--- src/rtl/mem_responder_if.sv ---
// ---------------------------------------------------------------------------
// mem_responder_if
//   Bus bundle between a simple 16-bit core, the mem_responder and a
//   synchronous single-port RAM.
//
//   Core side   : req, we, addr[23:0], wdata[15:0]   (core -> responder)
//                 rdata[15:0], data_ready, busy, err  (responder -> core)
//   RAM side    : ram_en, ram_we, ram_addr, ram_din   (responder -> RAM)
//                 ram_dout                            (RAM -> responder)
//
//   Modports:
//     slave  - the responder.
//     master - everything around it: the core plus the RAM, which drives
//              ram_dout.
// ---------------------------------------------------------------------------
interface mem_responder_if #(
    parameter int unsigned RAM_AW = 14
);
    // core handshake
    logic              req;
    logic              we;
    logic [23:0]       addr;
    logic [15:0]       wdata;
    logic [15:0]       rdata;
    logic              data_ready;
    logic              busy;
    logic              err;

    // synchronous RAM port
    logic              ram_en;
    logic              ram_we;
    logic [RAM_AW-1:0] ram_addr;
    logic [15:0]       ram_din;
    logic [15:0]       ram_dout;

    modport slave (
        input  req, we, addr, wdata,
        output rdata, data_ready, busy, err,
        output ram_en, ram_we, ram_addr, ram_din,
        input  ram_dout
    );

    modport master (
        output req, we, addr, wdata,
        input  rdata, data_ready, busy, err,
        input  ram_en, ram_we, ram_addr, ram_din,
        output ram_dout
    );
endinterface

--- src/rtl/mem_responder.sv ---
// ---------------------------------------------------------------------------
// mem_responder
//   Single-outstanding memory responder for a 16-bit core. A request is
//   accepted only in IDLE, held in ACCESS for WAIT_STATES+1 cycles, and
//   completed with a one-cycle RESP (data_ready). The latched word address
//   decodes to:
//     RAM           addr <  2**RAM_AW   -> synchronous RAM port
//     IO            addr == IO_ADDR     -> 16-bit display register
//     out-of-range  anything else       -> writes dropped, reads return 0,
//                                          err pulses with data_ready
//
//   Ports:
//     clk      rising-edge clock
//     reset    synchronous, active-low
//     bus      mem_responder_if.slave (core handshake + RAM port)
//     display  display register contents (seven-segment mux)
//
//   Latency: request accepted in cycle 0 -> data_ready in cycle
//   WAIT_STATES+2; back-to-back period is WAIT_STATES+3 cycles.
// ---------------------------------------------------------------------------
module mem_responder #(
    parameter int unsigned WAIT_STATES = 1,            // 1..15
    parameter int unsigned RAM_AW      = 14,
    parameter logic [23:0] IO_ADDR     = 24'hFFFFFF
) (
    input  logic                  clk,
    input  logic                  reset,
    mem_responder_if.slave        bus,
    output logic [15:0]           display
);

    typedef enum logic [1:0] {
        IDLE   = 2'd0,
        ACCESS = 2'd1,
        RESP   = 2'd2
    } state_t;

    // One past the last RAM word; 25 bits so RAM_AW up to 24 still compares.
    localparam logic [24:0] RAM_LIMIT = 25'd1 << RAM_AW;
    localparam logic [3:0]  WAIT_INIT = 4'(WAIT_STATES);

    state_t      state, state_nxt;
    logic [3:0]  wait_cnt, wait_cnt_nxt;

    // request latched at accept
    logic        we_q;
    logic [23:0] addr_q;
    logic [15:0] wdata_q;

    logic [15:0] rdata_q;
    logic [15:0] display_q;

    logic        accept;      // IDLE -> ACCESS this cycle
    logic        finish;      // ACCESS -> RESP this cycle
    logic        is_ram;
    logic        is_io;
    logic        is_oor;
    logic        first_access;

    logic        busy_c;
    logic        data_ready_c;
    logic        err_c;
    logic        ram_en_c;
    logic        ram_we_c;

    // -----------------------------------------------------------------------
    // Address decode on the latched address. RAM wins if IO_ADDR were ever
    // configured inside the RAM window.
    // -----------------------------------------------------------------------
    always_comb begin
        is_ram = ({1'b0, addr_q} < RAM_LIMIT);
        is_io  = !is_ram && (addr_q == IO_ADDR);
        is_oor = !is_ram && !is_io;
    end

    // The counter only equals its load value in the first ACCESS cycle,
    // because it is decremented every cycle and WAIT_STATES >= 1.
    assign first_access = (wait_cnt == WAIT_INIT);

    // -----------------------------------------------------------------------
    // FSM: next state, counter and outputs
    // -----------------------------------------------------------------------
    always_comb begin
        state_nxt    = state;
        wait_cnt_nxt = wait_cnt;
        accept       = 1'b0;
        finish       = 1'b0;
        busy_c       = 1'b0;
        data_ready_c = 1'b0;
        err_c        = 1'b0;
        ram_en_c     = 1'b0;
        ram_we_c     = 1'b0;

        case (state)
            IDLE: begin
                if (bus.req) begin
                    state_nxt    = ACCESS;
                    wait_cnt_nxt = WAIT_INIT;
                    accept       = 1'b1;
                end
            end

            ACCESS: begin
                busy_c   = 1'b1;
                ram_en_c = is_ram;
                // a single write strobe is enough for a synchronous RAM
                ram_we_c = is_ram && we_q && first_access;
                if (wait_cnt == 4'd0) begin
                    state_nxt = RESP;
                    finish    = 1'b1;
                end else begin
                    wait_cnt_nxt = wait_cnt - 4'd1;
                end
            end

            RESP: begin
                busy_c       = 1'b1;
                data_ready_c = 1'b1;
                err_c        = is_oor;
                state_nxt    = IDLE;
            end

            default: begin
                state_nxt = IDLE;
            end
        endcase
    end

    // -----------------------------------------------------------------------
    // State and datapath registers
    // -----------------------------------------------------------------------
    always_ff @(posedge clk) begin
        if (!reset) begin
            state     <= IDLE;
            wait_cnt  <= 4'd0;
            we_q      <= 1'b0;
            addr_q    <= 24'd0;
            wdata_q   <= 16'd0;
            rdata_q   <= 16'd0;
            display_q <= 16'd0;
        end else begin
            state    <= state_nxt;
            wait_cnt <= wait_cnt_nxt;

            if (accept) begin
                we_q    <= bus.we;
                addr_q  <= bus.addr;
                wdata_q <= bus.wdata;
            end

            // All results land on the ACCESS->RESP edge. ram_dout is valid
            // here because ram_en has been high since the first ACCESS cycle
            // and ACCESS is at least two cycles long.
            if (finish) begin
                if (is_ram && !we_q) begin
                    rdata_q <= bus.ram_dout;
                end
                if (is_io) begin
                    if (we_q) begin
                        display_q <= wdata_q;
                    end else begin
                        rdata_q <= display_q;
                    end
                end
                if (is_oor && !we_q) begin
                    rdata_q <= 16'h0000;
                end
            end
        end
    end

    // -----------------------------------------------------------------------
    // Outputs
    // -----------------------------------------------------------------------
    assign bus.rdata      = rdata_q;
    assign bus.data_ready = data_ready_c;
    assign bus.busy       = busy_c;
    assign bus.err        = err_c;
    assign bus.ram_en     = ram_en_c;
    assign bus.ram_we     = ram_we_c;
    assign bus.ram_addr   = addr_q[RAM_AW-1:0];
    assign bus.ram_din    = wdata_q;
    assign display        = display_q;

endmodule

--- src/flat_wrapper.sv ---
// flat-port wrapper written by rule: the top's interface ports become plain ports
module mem_responder_flat 
#(
    parameter int unsigned WAIT_STATES = 1,                    
    parameter int unsigned RAM_AW      = 14,
    parameter logic [23:0] IO_ADDR     = 24'hFFFFFF
)
  (clk, reset, display, bus_req, bus_we, bus_addr, bus_wdata, bus_rdata, bus_data_ready, bus_busy, bus_err, bus_ram_en, bus_ram_we, bus_ram_addr, bus_ram_din, bus_ram_dout);
  mem_responder_if #(.RAM_AW(RAM_AW)) bus_i ();
  input  logic clk;
  input  logic reset;
  output logic [15:0] display;
  input wire logic [$bits(bus_i.req)-1:0] bus_req;
  input wire logic [$bits(bus_i.we)-1:0] bus_we;
  input wire logic [$bits(bus_i.addr)-1:0] bus_addr;
  input wire logic [$bits(bus_i.wdata)-1:0] bus_wdata;
  output wire logic [$bits(bus_i.rdata)-1:0] bus_rdata;
  output wire logic [$bits(bus_i.data_ready)-1:0] bus_data_ready;
  output wire logic [$bits(bus_i.busy)-1:0] bus_busy;
  output wire logic [$bits(bus_i.err)-1:0] bus_err;
  output wire logic [$bits(bus_i.ram_en)-1:0] bus_ram_en;
  output wire logic [$bits(bus_i.ram_we)-1:0] bus_ram_we;
  output wire logic [$bits(bus_i.ram_addr)-1:0] bus_ram_addr;
  output wire logic [$bits(bus_i.ram_din)-1:0] bus_ram_din;
  input wire logic [$bits(bus_i.ram_dout)-1:0] bus_ram_dout;
  assign bus_i.req = bus_req;
  assign bus_i.we = bus_we;
  assign bus_i.addr = bus_addr;
  assign bus_i.wdata = bus_wdata;
  assign bus_rdata = bus_i.rdata;
  assign bus_data_ready = bus_i.data_ready;
  assign bus_busy = bus_i.busy;
  assign bus_err = bus_i.err;
  assign bus_ram_en = bus_i.ram_en;
  assign bus_ram_we = bus_i.ram_we;
  assign bus_ram_addr = bus_i.ram_addr;
  assign bus_ram_din = bus_i.ram_din;
  assign bus_i.ram_dout = bus_ram_dout;
  mem_responder #(.WAIT_STATES(WAIT_STATES), .RAM_AW(RAM_AW), .IO_ADDR(IO_ADDR)) u_core (.clk(clk), .reset(reset), .bus(bus_i), .display(display));
endmodule
--- config.mk ---
export PLATFORM = ihp-sg13g2
export DESIGN_NAME = mem_responder_flat
export DESIGN_NICKNAME = d
export VERILOG_FILES = /design/src/rtl/mem_responder_if.sv /design/src/rtl/mem_responder.sv /design/src/flat_wrapper.sv
export SDC_FILE = /design/constraint.sdc
export NUM_CORES = 1
export LEC_CHECK = 0
export BUFFER_PORTS_ARGS = -buffer_cell sg13g2_buf_2
export CAP_MARGIN = 10
export CORE_ASPECT_RATIO = 1.2
export CORE_MARGIN = 25
export CORE_UTILIZATION = 45
export CTS_CLUSTER_SIZE = 7
export DETAILED_ROUTE_END_ITERATION = 8
export PLACE_DENSITY = 0.69
export RECOVER_POWER = 100
export SLEW_MARGIN = 25
export SYNTH_ARGS = -nofsm -noshare
export SYNTH_HDL_FRONTEND = slang
export SYNTH_SLANG_ARGS = --single-unit
--- constraint.sdc ---
create_clock -name clk -period 2.9 [get_ports clk]
set_input_delay 0.29 -clock clk [delete_from_list [all_inputs] [get_ports clk]]
set_output_delay 0.29 -clock clk [all_outputs]
set_load 0.05 [all_outputs]
--- ihp-sg13g2_excerpts/config.mk ---
# Some lines of ihp-sg13g2/config.mk
# A value set with ?= is a default, which the design's own settings replace.
export DONT_USE_CELLS += \
sg13g2_lgcp_1 \
sg13g2_sighold \
sg13g2_slgcp_1 \
sg13g2_dfrbp_2
export IO_PLACER_V ?= Metal2
export IO_PLACER_H ?= Metal3
export CORE_MARGIN ?= 17.5
export PLACE_DENSITY ?= 0.65
export MIN_ROUTING_LAYER    ?= Metal2
export MAX_ROUTING_LAYER    ?= Metal5
--- ihp-sg13g2_excerpts/tech.lef ---
# Some lines of ihp-sg13g2/lef/sg13g2_tech.lef
LAYER Metal1
  TYPE ROUTING ;
  DIRECTION HORIZONTAL ;
  PITCH 0.42 ;
  WIDTH 0.16 ;
END Metal1
LAYER Metal2
  TYPE ROUTING ;
  DIRECTION VERTICAL ;
  PITCH 0.48 ;
  WIDTH 0.20 ;
END Metal2
LAYER Metal3
  TYPE ROUTING ;
  DIRECTION HORIZONTAL ;
  PITCH 0.42 ;
  WIDTH 0.20 ;
END Metal3
LAYER Metal4
  TYPE ROUTING ;
  DIRECTION VERTICAL ;
  PITCH 0.48 ;
  WIDTH 0.20 ;
END Metal4
LAYER Metal5
  TYPE ROUTING ;
  DIRECTION HORIZONTAL ;
  PITCH 0.42 ;
  WIDTH 0.20 ;
END Metal5
# Some lines of ihp-sg13g2/lef/sg13g2_stdcell.lef
SITE CoreSite
  CLASS CORE ;
  SIZE 0.48 BY 3.78 ;
END CoreSite
--- ihp-sg13g2_excerpts/setRC.tcl ---
# Some lines of ihp-sg13g2/setRC.tcl
# Resistance in kohm and capacitance in pF, per um of wire. Final timing uses extracted values instead.
set_layer_rc -layer Metal2 -resistance 2.53519E-03 -capacitance 1.69121E-04
set_layer_rc -layer Metal3 -resistance 1.54329E-03 -capacitance 1.82832E-04
set_layer_rc -layer Metal4 -resistance 6.31424E-04 -capacitance 1.66454E-04
set_layer_rc -layer Metal5 -resistance 6.84051E-04 -capacitance 8.57431E-05
set_wire_rc -signal -resistance 2.07259E-03 -capacitance 1.73072E-04
set_wire_rc -clock -resistance 2.48603E-03 -capacitance 1.44812E-04
--- ihp-sg13g2_excerpts/cells.lib ---
/* Excerpt of the cell library that the flow read, with its values unchanged. Cells: for some kinds
   of gate, the type with the most total area after synthesis of run 1. Some cells of the worst
   setup path after layout of run 1 are included. Some of that path's arcs have their delay table,
   in full. Other cells, attributes and tables are omitted. */
/* ihp-sg13g2/lib/sg13g2_stdcell_typ_1p20V_25C.lib */
library (sg13g2_stdcell_typ_1p20V_25C) {
  delay_model : table_lookup;
  capacitive_load_unit (1,pf);
  leakage_power_unit : "1pW";
  time_unit : "1ns";
  voltage_unit : "1V";
  nom_temperature : 25;
  nom_voltage : 1.2;
  operating_conditions (sg13g2_stdcell_typ_1p20V_25C) {
    process : 1;
    temperature : 25;
    voltage : 1.2;
  }
  lu_table_template (TIMING_DELAY_7x7ds1) {
    variable_1 : input_net_transition;
    variable_2 : total_output_net_capacitance;
  }
  cell (sg13g2_a21oi_1) {
    area : 9.072;
    cell_leakage_power : 114.477;
    pin (Y) {
      direction : "output";
      function : "!((A1*A2)+B1)";
      max_capacitance : 0.3;
    }
    pin (A1) {
      direction : "input";
      capacitance : 0.00301392;
      rise_capacitance : 0.00298592;
      fall_capacitance : 0.00304192;
    }
    pin (A2) {
      direction : "input";
      capacitance : 0.00304949;
      rise_capacitance : 0.00309582;
      fall_capacitance : 0.00300316;
    }
    pin (B1) {
      direction : "input";
      capacitance : 0.00287829;
      rise_capacitance : 0.0029488;
      fall_capacitance : 0.00280779;
    }
  }
  cell (sg13g2_and2_1) {
    area : 9.072;
    cell_leakage_power : 137.61;
    pin (X) {
      direction : "output";
      function : "(A*B)";
      max_capacitance : 0.3;
    }
    pin (A) {
      direction : "input";
      capacitance : 0.00254256;
      rise_capacitance : 0.00254437;
      fall_capacitance : 0.00254074;
    }
    pin (B) {
      direction : "input";
      capacitance : 0.00253612;
      rise_capacitance : 0.0025895;
      fall_capacitance : 0.00248274;
    }
  }
  cell (sg13g2_buf_1) {
    area : 7.2576;
    cell_leakage_power : 110.317;
    pin (X) {
      direction : "output";
      function : "A";
      max_capacitance : 0.3;
    }
    pin (A) {
      direction : "input";
      capacitance : 0.00226339;
      rise_capacitance : 0.00229273;
      fall_capacitance : 0.00223405;
    }
  }
  cell (sg13g2_dfrbpq_1) {
    area : 48.9888;
    cell_leakage_power : 510.516;
    pin (Q) {
      direction : "output";
      function : "IQ";
      max_capacitance : 0.3;
      timing () {
        related_pin : "CLK";
        timing_sense : non_unate;
        timing_type : rising_edge;
        cell_fall (TIMING_DELAY_7x7ds1) {
          index_1 ("0.0186, 0.0966, 0.174, 0.3294, 0.6408, 1.263, 2.5074");
          index_2 ("0.001, 0.0234, 0.039, 0.0648, 0.108, 0.18, 0.3");
          values ( \
            "0.154285, 0.209118, 0.243731, 0.300859, 0.396453, 0.555453, 0.820278", \
            "0.191894, 0.246853, 0.281603, 0.338701, 0.434144, 0.593605, 0.857955", \
            "0.217177, 0.272107, 0.306819, 0.363899, 0.459339, 0.618299, 0.883161", \
            "0.253708, 0.308658, 0.343414, 0.400468, 0.495945, 0.654813, 0.919667", \
            "0.304544, 0.359502, 0.394272, 0.451322, 0.546755, 0.705678, 0.97054", \
            "0.373717, 0.428682, 0.463415, 0.520528, 0.615938, 0.774976, 1.03977", \
            "0.460282, 0.51517, 0.549932, 0.607023, 0.702482, 0.861511, 1.12629" \
          );
        }
      }
    }
    pin (CLK) {
      direction : "input";
      capacitance : 0.00276968;
      rise_capacitance : 0.00296935;
      fall_capacitance : 0.00253673;
    }
    pin (D) {
      direction : "input";
      capacitance : 0.00141962;
      rise_capacitance : 0.00140953;
      fall_capacitance : 0.00142972;
    }
    pin (RESET_B) {
      direction : "input";
      capacitance : 0.00508666;
      rise_capacitance : 0.00509659;
      fall_capacitance : 0.00507838;
    }
    ff (IQ,IQN) {
      clear : "RESET_B'";
      clocked_on : "CLK";
      next_state : "D";
    }
  }
  cell (sg13g2_nand2_1) {
    area : 7.2576;
    cell_leakage_power : 81.2456;
    pin (Y) {
      direction : "output";
      function : "!(A*B)";
      max_capacitance : 0.3;
    }
    pin (A) {
      direction : "input";
      capacitance : 0.00288593;
      rise_capacitance : 0.00292764;
      fall_capacitance : 0.00284422;
    }
    pin (B) {
      direction : "input";
      capacitance : 0.00297812;
      rise_capacitance : 0.00309603;
      fall_capacitance : 0.0028602;
    }
  }
  cell (sg13g2_nor4_1) {
    area : 10.8864;
    pin (Y) {
      direction : "output";
      function : "!(A+B+C+D)";
      max_capacitance : 0.3;
      timing () {
        related_pin : "C";
        timing_sense : negative_unate;
        timing_type : combinational;
        cell_rise (TIMING_DELAY_7x7ds1) {
          index_1 ("0.0186, 0.0966, 0.174, 0.3294, 0.6408, 1.263, 2.5074");
          index_2 ("0.001, 0.0234, 0.039, 0.0648, 0.108, 0.18, 0.3");
          values ( \
            "0.0976314, 0.364548, 0.54786, 0.850522, 1.35733, 2.20188, 3.60953", \
            "0.121566, 0.390387, 0.574334, 0.877756, 1.38513, 2.22972, 3.63807", \
            "0.138547, 0.414868, 0.598958, 0.902999, 1.41077, 2.25563, 3.66303", \
            "0.163263, 0.464243, 0.65016, 0.954189, 1.46602, 2.3075, 3.71508", \
            "0.196513, 0.553397, 0.750414, 1.06015, 1.56927, 2.41505, 3.82401", \
            "0.248166, 0.692321, 0.918785, 1.25439, 1.78005, 2.62844, 4.03674", \
            "0.331906, 0.897811, 1.17703, 1.5711, 2.1554, 3.04668, 4.46944" \
          );
        }
      }
    }
    pin (A) {
      direction : "input";
      capacitance : 0.00298675;
      rise_capacitance : 0.0029524;
      fall_capacitance : 0.00302109;
    }
    pin (B) {
      direction : "input";
      capacitance : 0.003003;
      rise_capacitance : 0.00299387;
      fall_capacitance : 0.00301212;
    }
    pin (C) {
      direction : "input";
      capacitance : 0.00297233;
      rise_capacitance : 0.00298617;
      fall_capacitance : 0.00295848;
    }
    pin (D) {
      direction : "input";
      capacitance : 0.00283259;
      rise_capacitance : 0.00292446;
      fall_capacitance : 0.00274073;
    }
  }
  cell (sg13g2_or4_1) {
    area : 14.5152;
    pin (X) {
      direction : "output";
      function : "(A+B+C+D)";
      max_capacitance : 0.3;
      timing () {
        related_pin : "A";
        timing_sense : positive_unate;
        timing_type : combinational;
        cell_fall (TIMING_DELAY_7x7ds1) {
          index_1 ("0.0186, 0.0966, 0.174, 0.3294, 0.6408, 1.263, 2.5074");
          index_2 ("0.001, 0.0234, 0.039, 0.0648, 0.108, 0.18, 0.3");
          values ( \
            "0.186325, 0.273292, 0.314355, 0.376627, 0.47518, 0.635858, 0.90263", \
            "0.21251, 0.299456, 0.341238, 0.403, 0.501472, 0.662333, 0.928837", \
            "0.231399, 0.318971, 0.360401, 0.422785, 0.520952, 0.681753, 0.948369", \
            "0.259576, 0.349301, 0.391453, 0.454151, 0.552887, 0.713769, 0.980452", \
            "0.297874, 0.392412, 0.436033, 0.500334, 0.599201, 0.760749, 1.0277", \
            "0.342544, 0.448359, 0.494647, 0.560988, 0.661532, 0.823234, 1.09098", \
            "0.390952, 0.517973, 0.570618, 0.642783, 0.748923, 0.912335, 1.18113" \
          );
        }
      }
    }
    pin (A) {
      direction : "input";
      capacitance : 0.00258785;
      rise_capacitance : 0.00260102;
      fall_capacitance : 0.00257468;
    }
    pin (B) {
      direction : "input";
      capacitance : 0.00249715;
      rise_capacitance : 0.00253225;
      fall_capacitance : 0.00246206;
    }
    pin (C) {
      direction : "input";
      capacitance : 0.00246439;
      rise_capacitance : 0.00251537;
      fall_capacitance : 0.00241342;
    }
    pin (D) {
      direction : "input";
      capacitance : 0.00238229;
      rise_capacitance : 0.00248657;
      fall_capacitance : 0.00227801;
    }
  }
}
Word level (Yosys, flattened, before mapping)
Cells that the tools add are included.
Operators by class
  add/subtract/negate cells: 1
  order comparisons: 1
  eq/ne operators: 7
  muxes and demuxes: 19
  reductions and logical operators: 16
Operator list (number)
  16-bit 2-to-1 mux: 4
  24-bit equality test, second input constant: 1
  24-bit by 15-bit < comparator with 1-bit output, second input constant: 1
  1-bit 2-to-1 mux: 9
  4-bit 2-to-1 mux: 2
  4-bit one-hot mux with 2 select lines: 1
  1-bit logical AND: 6
  3-bit AND reduction: 2
  4-bit by 1-bit equality test with 1-bit output, second input constant: 1
  4-bit logical NOT: 1
  2-bit 2-to-1 mux: 2
  2-bit inequality test, second input constant: 2
  2-bit one-hot mux with 2 select lines: 1
  4-bit by 1-bit subtractor with 4-bit output, second input constant: 1
  1-bit logical NOT: 3
  2-bit by 1-bit equality test with 1-bit output, second input constant: 1
  2-bit equality test, second input constant: 1
  2-bit logical NOT: 1
  2-bit by 1-bit inequality test with 1-bit output, second input constant: 1
  2-bit AND reduction: 1
  2-bit nonzero test: 1
  2-bit OR reduction: 1
Word-level totals
  register bits after elaboration: 79
  bits of input ports: 60
  output and inout bits: 67
  logic and storage cells: 51

Depth between registers and ports, before layout
Gate-level depths: netlist of run 1.
  word-level depth: 7
  depth in mapped cells: 7
  depth with buffers taken out: 4

Worst setup path before layout of run 1
OpenSTA, ideal clock, no wires.
  path kind: register to output
  from: reg u_core.addr_q[23]
  to: out bus_ram_we
  data arrival time: 1430 ps
  data required time: 2610 ps
  path slack: 1180 ps
  cell stages (with the launch flop): 6
  buffers on the path: 1
  path through: dfrbpq_1 > or4_1 > nor4_2 > buf_1 > inv_1 > nor3_1
On the way
  word-level cells in the longest chain between the ends: 4
RTL lines
  from (decl): RTL line mem_responder.sv:47  | logic [23:0] addr_q;
  from (signal assigned): RTL line mem_responder.sv:147  | addr_q <= bus.addr;
  24-bit by 15-bit < comparator with 1-bit output: RTL line mem_responder.sv:71  | is_ram = ({1'b0, addr_q} < RAM_LIMIT);
  1-bit logical AND (2 in series): RTL line mem_responder.sv:107  | ram_we_c = is_ram && we_q && first_access;
  1-bit 2-to-1 mux: RTL line mem_responder.sv:94  | case (state)
  to (decl): RTL line flat_wrapper.sv:22  | output wire logic [$bits(bus_i.ram_we)-1:0] bus_ram_we;
Every way passes these cells.

Final worst setup path of run 1
Ends and elaborated chain as after synthesis.

Cells and area after synthesis of run 1, for the excerpt's cell types
Cells by type
  dfrbpq_1: number 79, area 3870.1 um2
  nand2_1: number 85, area 616.9 um2
  a21oi_1: number 45, area 408.2 um2
  and2_1: number 35, area 317.5 um2
  buf_1: number 43, area 312.1 um2
  or4_1: number 2, area 29.0 um2
  types not in the excerpt (18): number 120, area 1360.8 um2
  all cells: number 409, area 6914.7 um2

Slew, load and delay along the final worst setup path of run 1
With extracted wires. A load is pins plus wire; the timer also models wire resistance, so a delay can differ from the table's value at that load.
Launch
  path kind: register to output
  launch clock arrival: 0.3341 ns
Arc by arc
  dfrbpq_1: timing arc CLK->Q, edge in and out rise->fall, wire delay to the input 0.0000 ns, input slew 0.0326 ns, fanout 3, output load 0.0130 pF, cell delay 0.1904 ns
  or4_1: timing arc A->X, edge in and out fall->fall, wire delay to the input 0.0002 ns, input slew 0.0483 ns, fanout 1, output load 0.0065 pF, cell delay 0.2176 ns
  nor4_1: timing arc C->Y, edge in and out fall->rise, wire delay to the input 0.0001 ns, input slew 0.0514 ns, fanout 5, output load 0.0262 pF, cell delay 0.4078 ns
  inv_1: timing arc A->Y, edge in and out rise->fall, wire delay to the input 0.0008 ns, input slew 0.4770 ns, fanout 2, output load 0.0127 pF, cell delay 0.1592 ns
  nor3_1: timing arc A->Y, edge in and out fall->rise, wire delay to the input 0.0002 ns, input slew 0.1252 ns, fanout 1, output load 0.0042 pF, cell delay 0.1370 ns
  buf_1: timing arc A->X, edge in and out rise->rise, wire delay to the input 0.0000 ns, input slew 0.0962 ns, fanout 1, output load 0.0525 pF, cell delay 0.2297 ns
At the end point
  data arrival time: 1.6777 ns
  data required time: 2.6100 ns
  path slack: 0.9323 ns

==> results of run 1 <==
-- cell usage after synthesis --
master	instances	share of area, %
a21oi_1	45	5.9
a221oi_1	1	0.21
and2_1	35	4.6
and4_1	1	0.21
buf_1	43	4.5
buf_16	1	0.66
buf_8	1	0.34
dfrbpq_1	79	56
inv_1	4	0.31
mux2_1	16	4.2
nand2_1	85	8.9
nand2b_1	3	0.39
nand3_1	51	6.7
nand3b_1	1	0.18
nand4_1	22	3.5
nor2_1	4	0.42
nor2b_1	1	0.13
nor3_1	4	0.52
nor4_2	3	0.94
o21ai_1	3	0.39
or2_1	1	0.13
or3_1	2	0.37
or4_1	2	0.42
tiehi	1	0.10
-- power by group --
group | internal, mW | switching, mW
logic | 0.0657 | 0.158
clock network | 0.417 | 0.268
registers | 1.53 | 0.0208
total | 2.01 | 0.447
-- logic make-up after synthesis --
| kind of cell | synth area share (%) |
|---|---|
| AOI/OAI and AO/OA | 6.507 |
| buffers and inverters | 5.825 |
| DFF | 55.97 |
| muxes | 4.198 |
| other | 0.1050 |
| and+or+nand+nor | 27.39 |
-- worst paths after layout --
check / startpoint / to / slack [ns]
min reg2reg: u_core.bus.rdata[3]$_SDFFE_PN0P_ / u_core.bus.rdata[3]$_SDFFE_PN0P_ / 0.30
min: bus_we / u_core.we_q$_SDFFE_PN0P_ / 0.12
max reg2reg: u_core.addr_q[13]$_SDFFE_PN0P_ / u_core.display[7]$_SDFFE_PN0P_ / 1.03
max: u_core.addr_q[23]$_SDFFE_PN0P_ / bus_ram_we / 0.93
-- critical path: stages, from the launching register on --
cell      delay (ns)
dfrbpq_1        0.19
or4_1           0.22
nor4_1          0.41
inv_1           0.16
nor3_1          0.14
buf_1           0.23
-- through the flow --
stage | cells | hold WS, ns
floorplan | 487 | 0.2740
global route | 625 | 0.08526
global placement | 607 | 0.2836
CTS | 625 | 0.1105
finish | 625 | 0.1213
detailed placement | 607 | 0.3000
-- routing by layer --
| metal | vias up | global-route usage, % |
|---|---|---|
| Metal1 | 1805 | - |
| Metal2 | 1389 | 17.20 |
| Metal3 | 28 | 10.89 |
| Metal4 | 0 | 0.1361 |
| Metal5 | - | 0 |
-- flip-flops by register name, indices dropped and copies added, names as in the netlist --
register,count
u_core.wait_cnt,4
u_core.display,16
u_core.addr_q,24
u_core.we_q,1
u_core.bus.ram_din,16
u_core.state,2
u_core.bus.rdata,16
-- final cells by class --
| cell class | instances | area (sq um) |
|---|---|---|
| timing repair buffer | 165 | 1305 |
| inverter | 4 | 21.77 |
| tie | 79 | 573.4 |
| fill | 855 | 6091 |
| clock inverter | 1 | 5.443 |
| multi-input combinational | 280 | 2602 |
| clock buffer | 17 | 391.9 |
| sequential | 79 | 3870 |
==> results.toml, run 1 <==
[run_status]
status = "finished, violations left"
violations = "max-fanout violations"

[global_routing]
grt_pass1_vias = 3400
grt_max_degree = 17
grt.overflow.total = 0
grt_usage_pct = 6.872
antenna_found_initial = 0
grt_pass1_wl_mm = 22.72

[place]
placement.io_buffers = 126
postPlaceCellArea_sq_mm = 0.008526
gp_congestion = 0.5568
place_ws_ns = 1.195
place.detailed.hpwl_mm = 12.84

[floorplan]
die_w_um = 163.2
tap_cells = 0
dieArea_sq_mm = 0.03031
die-height_um = 185.8
ioPinCount = 127
core_area_sq_mm = 0.01486
start_util_pct = 46.53
num_rows = 35

[worst_setup_path]
criticalPathCategory = "register to output port"
crit_fanout = 5
worstSetupEndpointType = "output port"
reg2reg_depth = 6
worstPathArrival_ns = 1.68
start_kind = "register"
required_ns = 2.61

[clocking]
worstSkewPairLatency_ns = 0.34
cts_tree = "built"
cts-buffers-inserted = 17
cts_setup_buffers = 0
cts_htree_levels = 4
cts_buffer_depth = 2
cts-root-buf = "buf_4"
cts_sinks = 79
cts_hold_buf = 0
cts_resized = 0
clk_pin_slew_worst_paths_ns = 0.03

[detailed_routing]
highest_layer = "Metal4"
drt-pass1-iter-count = 4
route.vias.total = 3222
antenna_left = 0
detail_route.wl_per_cell_um = 24.23
viasPerCell = 5.155
metal2Wirelength_mm = 8.285
drtIter0Drc = 131
wl_mm = 15.14
dr_wl_metal3_mm = 6.671
drc = 0
dr_wl_metal4_um = 186

[synthesis]
yosys_warnings = 1
syn_inst = 409
ys_seq_area_share_pct = 55.97
netlist_area_sq_mm = 0.006915
synth_cell_types = 24
synth-seq-cells = 79
synth.avg_cell_area_sq_um = 16.91

[final_layout]
syn_to_final_growth_pct = 26.82
nNetsFinal = 686
layout.cells.most_common = "buf_1"
drive_gt1_share_pct = 12.16
most-common-layout-cells = "buf_1 (106), nand2_1 (85), dfrbpq_1 (79), tiehi (79), buf_2 (59)"
final_util_pct = 59.01
num_antenna_cells = 0
fin_area_sq_mm = 0.008769

[pwr]
powerDensity_mw_per_mm2 = 280.4
p_total_mw = 2.459
p_leak_nw = 412.2
irDropWorstVdd_mv = 2.935

[sta]
final-setup-viol-count = 0
grt_setup_unrepaired = "false"
clock_skew_ns = 0.005561
tns_ns = 0
fin_crit_sh_pct = 67.85
worstMarginPinSlew_ns = 0.5941
hold_viol = 0
fin_ws_ns = 0.9323
period_needed_ns = 1.968
fanout_violations = 1
slew_headroom_pct = 76.30
clock.fmax_ghz = 0.5082
report.final.slew_viol_count = 0

[job]
cap_violations = 0

[worst_hold_path]
min_path_type = "primary input to register"
holdPathStages = 3
Note: power is estimated with default switching activity, not from simulation.
==> run 2: changes to the inputs <==
- clock period: 2.9 -> 1.95 ns (I/O delays scaled with it)
==> run 2 against run 1 <==
Against the previous run:
- the flow still finishes with violations (max-fanout violations)
- critical path type unchanged
- register-to-register slack got worse by 0.74 ns
- final cell count increased by 0.16%
- combinational power increased by 50%
- first-iteration DRC count decreased by 3.8%
- sequential share of layout area decreased by 0.10 points
- core utilization increased by 0.13 points
- highest routed layer is now Metal5
- hold slack got worse by 0.089 ns
- critical endpoint unchanged
- critical path depth unchanged
- largest power group unchanged
==> results.toml, run 2 (same netlist as run 1, synthesis figures left out) <==
[final_layout]
final_util_pct = 59.15
syn_to_final_growth_pct = 27.11
num_antenna_cells = 0
largest_reg_flops = 24
most-common-layout-cells = "buf_1 (106), nand2_1 (85), dfrbpq_1 (79), tiehi (79), buf_2 (60)"
nNetsFinal = 687
layout.cells.most_common = "buf_1"
regMostFlops = "u_core.addr_q"
drive_gt1_share_pct = 12.46
fin_area_sq_mm = 0.008789

[floorplan]
dieArea_sq_mm = 0.03031
tap_cells = 0
die_w_um = 163.2
die-height_um = 185.8
core_area_sq_mm = 0.01486
start_util_pct = 46.53
ioPinCount = 127
num_rows = 35

[worst_setup_path]
max_stage_delay_ns = 0.34
worstSetupEndpointType = "output port"
required_ns = 1.75
path_cells = "or4_1 -> nor4_2 -> inv_1 -> nor3_1 -> buf_2"
critPathSlowestCell = "nor4_2"
criticalPathCategory = "register to output port"
cp_num_buf_inv = 2
start_kind = "register"
cp_top_family = "simple AND/OR/NAND/NOR gates"
crit_fanout = 6
worstPathArrival_ns = 1.49

[sta]
period_needed_ns = 1.684
final-setup-viol-count = 0
clock.fmax_ghz = 0.5937
report.final.slew_viol_count = 0
hold_viol = 0
grt_setup_unrepaired = "false"
worstMarginPinSlew_ns = 0.6698
fanout_violations = 1
slew_headroom_pct = 73.29
fin_crit_sh_pct = 86.38
holdWs_ns = 0.03194
clock_skew_ns = 0.004485
tns_ns = 0

[clocking]
cts_htree_levels = 4
cts_buffer_depth = 2
cts-root-buf = "buf_4"
cts_resized = 0
cts_sinks = 79
clk_pin_slew_worst_paths_ns = 0.03
worstSkewPairLatency_ns = 0.33
cts_setup_buffers = 0
cts_tree = "built"
cts-buffers-inserted = 17
cts_hold_buf = 0

[detailed_routing]
antenna_left = 0
viasPerCell = 5.273
dr_wl_metal4_um = 152
dr_wl_metal3_mm = 6.790
wl_mm = 15.32
metal2Wirelength_mm = 8.371
highest_layer = "Metal5"
detail_route.wl_per_cell_um = 24.47
drc = 0
drt-pass1-iter-count = 4
route.vias.total = 3301
drtIter0Drc = 126

[global_routing]
grt_pass1_wl_mm = 22.88
grt_usage_pct = 6.912
antenna_found_initial = 0
grt.overflow.total = 0
grt_pass1_vias = 3416
grt_max_degree = 17

[job]
cap_violations = 0

[pwr]
p_int_mw = 2.993
power_switching_mw = 0.6718
p_leak_nw = 409.4
irDropWorstVdd_mv = 6.480
power_frac_clock_pct = 27.9
combPwrFrac_pct = 9.2
pwr-share-seq_pct = 62.9
sw_frac_of_total_pct = 18.33
powerDensity_mw_per_mm2 = 417.0

[run_status]
status = "finished, violations left"
violations = "max-fanout violations"

[place]
postPlaceCellArea_sq_mm = 0.008539
gp_congestion = 0.5552
placement.io_buffers = 126
place.detailed.hpwl_mm = 12.86

[worst_hold_path]
min_path_type = "primary input to register"
## run 2: changes by cell type in the layout (fill, tap and decap cells not counted), sizes merged
cell / change
buf: +1
## run 2: worst register-to-register path: cells and delay by family, from the launching register on
kind | cells | stage delay [ns]
flip-flops | 1 | 0.20
buffers and inverters | 1 | 0.29
AND/OR/NAND/NOR | 4 | 1.04
## run 2: power by group through the flow
stage / combinational (mW) / clock, mW / sequential [mW]
global placement: 0.349 / 0 / 2.33
floorplan: 0.181 / 0 / 2.37
detailed placement: 0.351 / 0 / 2.33
CTS: 0.351 / 1.05 / 2.31
global route: 0.371 / 1.11 / 2.31
finish: 0.336 / 1.02 / 2.31
## run 2: metal layers
layer | global-route usage, % | vias to the layer above
Metal1 | - | 1806
Metal2 | 17.48 | 1448
Metal3 | 10.91 | 45
Metal4 | 0 | 2
Metal5 | 0 | -
## run 2: layout make-up
type / count / area, sq um
Clock inverter: 1 / 5.443
Tie cell: 79 / 573.4
Timing Repair Buffer: 166 / 1314
Fill cell: 868 / 6071
Multi-Input combinational cell: 280 / 2613
Inverter: 4 / 21.77
Sequential cell: 79 / 3870
Clock buffer: 17 / 391.9
## run 2: worst paths after layout
| path | startpoint | slack [ns] | cells after the start | endpoint |
|---|---|---|---|---|
| worst max-delay path | u_core.addr_q[23]$_SDFFE_PN0P_ | 0.27 | 5 | bus_ram_we |
| worst min-delay path | bus_wdata[11] | 0.03 | 3 | u_core.bus.ram_din[11]$_SDFFE_PN0P_ |
| worst max register to register | u_core.state[1]$_SDFFE_PN0P_ | 0.29 | 5 | u_core.bus.rdata[11]$_SDFFE_PN0P_ |
| worst min register to register | u_core.bus.rdata[8]$_SDFFE_PN0P_ | 0.30 | 2 | u_core.bus.rdata[8]$_SDFFE_PN0P_ |
## run 2: through the flow
step / setup slack [ns] / instances / power (mW)
2_1_floorplan: 0.3254 / 487 / 2.547
3_3_place_gp: 0.4969 / 608 / 2.674
3_5_place_dp: 0.4696 / 608 / 2.679
4_1_cts: 0.2205 / 626 / 3.705
5_1_grt: 0.1146 / 626 / 3.795
6_report: 0.2655 / 626 / 3.665
==> run 3: changes to the inputs <==
- PLACE_DENSITY: 0.69 -> 0.72
- clock period: 1.95 -> 1.4 ns (I/O delays scaled with it)
==> run 3 against run 2 <==
Against the previous run:
- the run still ends with max-fanout violations unresolved
- critical path depth up 1
- first-iteration DRC count is 38% higher
- wire length grew 8.6%
- total power is 43% higher
- count of clock-buffer cells in the layout did not move
- global-route usage is 0.68 points higher
- clock power increased by 38%
- clock skew hardly changed
- flip-flop and latch count is the same
- critical endpoint unchanged
==> results.toml, run 3 (same netlist as run 1, synthesis figures left out) <==
[run_status]
status = "finished, violations left"
violations = "max-fanout violations"

[clocking]
cts_htree_levels = 4
clk_pin_slew_worst_paths_ns = 0.03
cts_buffer_depth = 2
cts_tree = "built"
worstSkewPairLatency_ns = 0.33
cts-buffers-inserted = 17
cts_sinks = 79
cts-root-buf = "buf_4"

[global_routing]
grt.overflow.total = 0
grt_pass1_vias = 3777
grt_pass1_wl_mm = 25.33
grt_usage_pct = 7.588
grt_max_degree = 17
antenna_found_initial = 0

[worst_setup_path]
required_ns = 1.26
max_stage_delay_ns = 0.21
worstSetupEndpointType = "output port"
worstPathArrival_ns = 1.26
crit_fanout = 3
start_kind = "register"
criticalPathCategory = "register to output port"
critPathSlowestCell = "or4_1"
path_cells = "or4_1 -> nor4_2 -> buf_4 -> inv_4 -> nor3_2 -> buf_8"

[detailed_routing]
drt-pass1-iter-count = 4
antenna_left = 0
drtIter0Drc = 174
detail_route.wl_per_cell_um = 23.94
route.vias.total = 3607
wl_mm = 16.64
drc = 0
viasPerCell = 5.190

[sta]
worstMarginPinSlew_ns = 0.2563
grt_setup_unrepaired = "true"
period_needed_ns = 1.399
fin_ws_ns = 0.001057
final-setup-viol-count = 0
fanout_violations = 1
hold_viol = 0
slew_headroom_pct = 89.78
clock_skew_ns = 0.004828
report.final.slew_viol_count = 0
fin_crit_sh_pct = 99.92
clock.fmax_ghz = 0.7148

[place]
place.detailed.hpwl_mm = 13.11
postPlaceCellArea_sq_mm = 0.008705
gp_congestion = 0.5655
placement.io_buffers = 126
place_ws_ns = 0.06909

[job]
cap_violations = 0

[pwr]
p_leak_nw = 366.2
combPwrFrac_pct = 11.5
p_int_mw = 4.269
irDropWorstVdd_mv = 6.947
powerDensity_mw_per_mm2 = 528.0
power_switching_mw = 0.9548
pwr-share-seq_pct = 61.6
sw_frac_of_total_pct = 18.28
power_frac_clock_pct = 27.0

[final_layout]
largest_reg_flops = 24
syn_to_final_growth_pct = 43.09
nNetsFinal = 756
fin_area_sq_mm = 0.009894
layout.cells.most_common = "buf_1"
fillers = 786
drive_gt1_share_pct = 14.24
regArea_sq_mm = 0.003877
multi_input_comb_area_sq_mm = 0.002654
most-common-layout-cells = "buf_1 (114), nand2_1 (85), tiehi (79), dfrbpq_1 (75), buf_2 (64)"
num_antenna_cells = 0
regMostFlops = "u_core.addr_q"

[floorplan]
start_util_pct = 46.53
tap_cells = 0
die-height_um = 185.8
die_w_um = 163.2
core_area_sq_mm = 0.01486
num_rows = 35
ioPinCount = 127
dieArea_sq_mm = 0.03031

[worst_hold_path]
min_path_type = "primary input to register"
run 3: timing repair:
| action | CTS | global route |
|---|---|---|
| endpoints found under the hold margin | 50 | 1 |
| resized for setup | 15 | 6 |
| gates cloned | 0 | 0 |
| setup buffers | 6 | 0 |
| pin swaps | 4 | 0 |
| endpoints found under the setup margin | 3 | 25 |
| hold buffers | 50 | 1 |
run 3: routing by layer:
layer | GRT usage [%] | vias up | wire [um]
Metal5 | 0 | - | 0
Metal3 | 11.65 | 60 | 7041
Metal2 | 19.62 | 1604 | 9270
Metal1 | - | 1943 | -
Metal4 | 0 | 0 | 325
run 3: critical path: cells and delay by family (launching register included):
kind	cells	cell delay, ns
buffers and inverters	3	0.30
DFF	1	0.19
and+or+nand+nor	3	0.44
run 3: worst paths after layout:
path	slack, ns	cells past startpoint	end	from
worst max-delay path	0.001	6	bus_ram_we	u_core.addr_q[15]$_SDFFE_PN0P_
worst min-delay path	0.02	3	u_core.bus.rdata[6]$_SDFFE_PN0P_	bus_ram_dout[6]
worst max register to register	0.05	6	u_core.display[10]$_SDFFE_PN0P_	u_core.addr_q[22]$_SDFFE_PN0P_
worst min register to register	0.30	2	u_core.bus.ram_din[1]$_SDFFE_PN0P_	u_core.bus.ram_din[1]$_SDFFE_PN0P_
run 3: area by class of cell:
cell class	count	area share [%]
inverters	4	0.2751
repair buffers	235	23.90
flip-flops and latches	79	39.19
tie cells	79	5.795
clock buffers	17	3.961
multi-input cells	280	26.83
clock inverters	1	0.05502
run 3: per-stage QoR:
stage,TNS [ns],hold slack [ns],util [%],power [mW],instances
5_1_grt,-0.4660,0.00002640,66.58,5.412,695
6_report,0,0.01917,66.58,5.224,695
3_3_place_gp,0,0.2827,58.58,3.744,620
4_1_cts,-0.04796,0.0007785,67.47,5.280,694
3_5_place_dp,0,0.2995,58.58,3.756,620
2_1_floorplan,-0.0001302,0.2458,-,3.548,487
run 3: power groups by stage:
stage / sequential (mW) / clock [mW] / combinational (mW)
6_report: 3.22 / 1.41 / 0.598
5_1_grt: 3.22 / 1.54 / 0.651
4_1_cts: 3.22 / 1.45 / 0.616
3_5_place_dp: 3.25 / 0 / 0.511
3_3_place_gp: 3.24 / 0 / 0.503
2_1_floorplan: 3.29 / 0 / 0.253
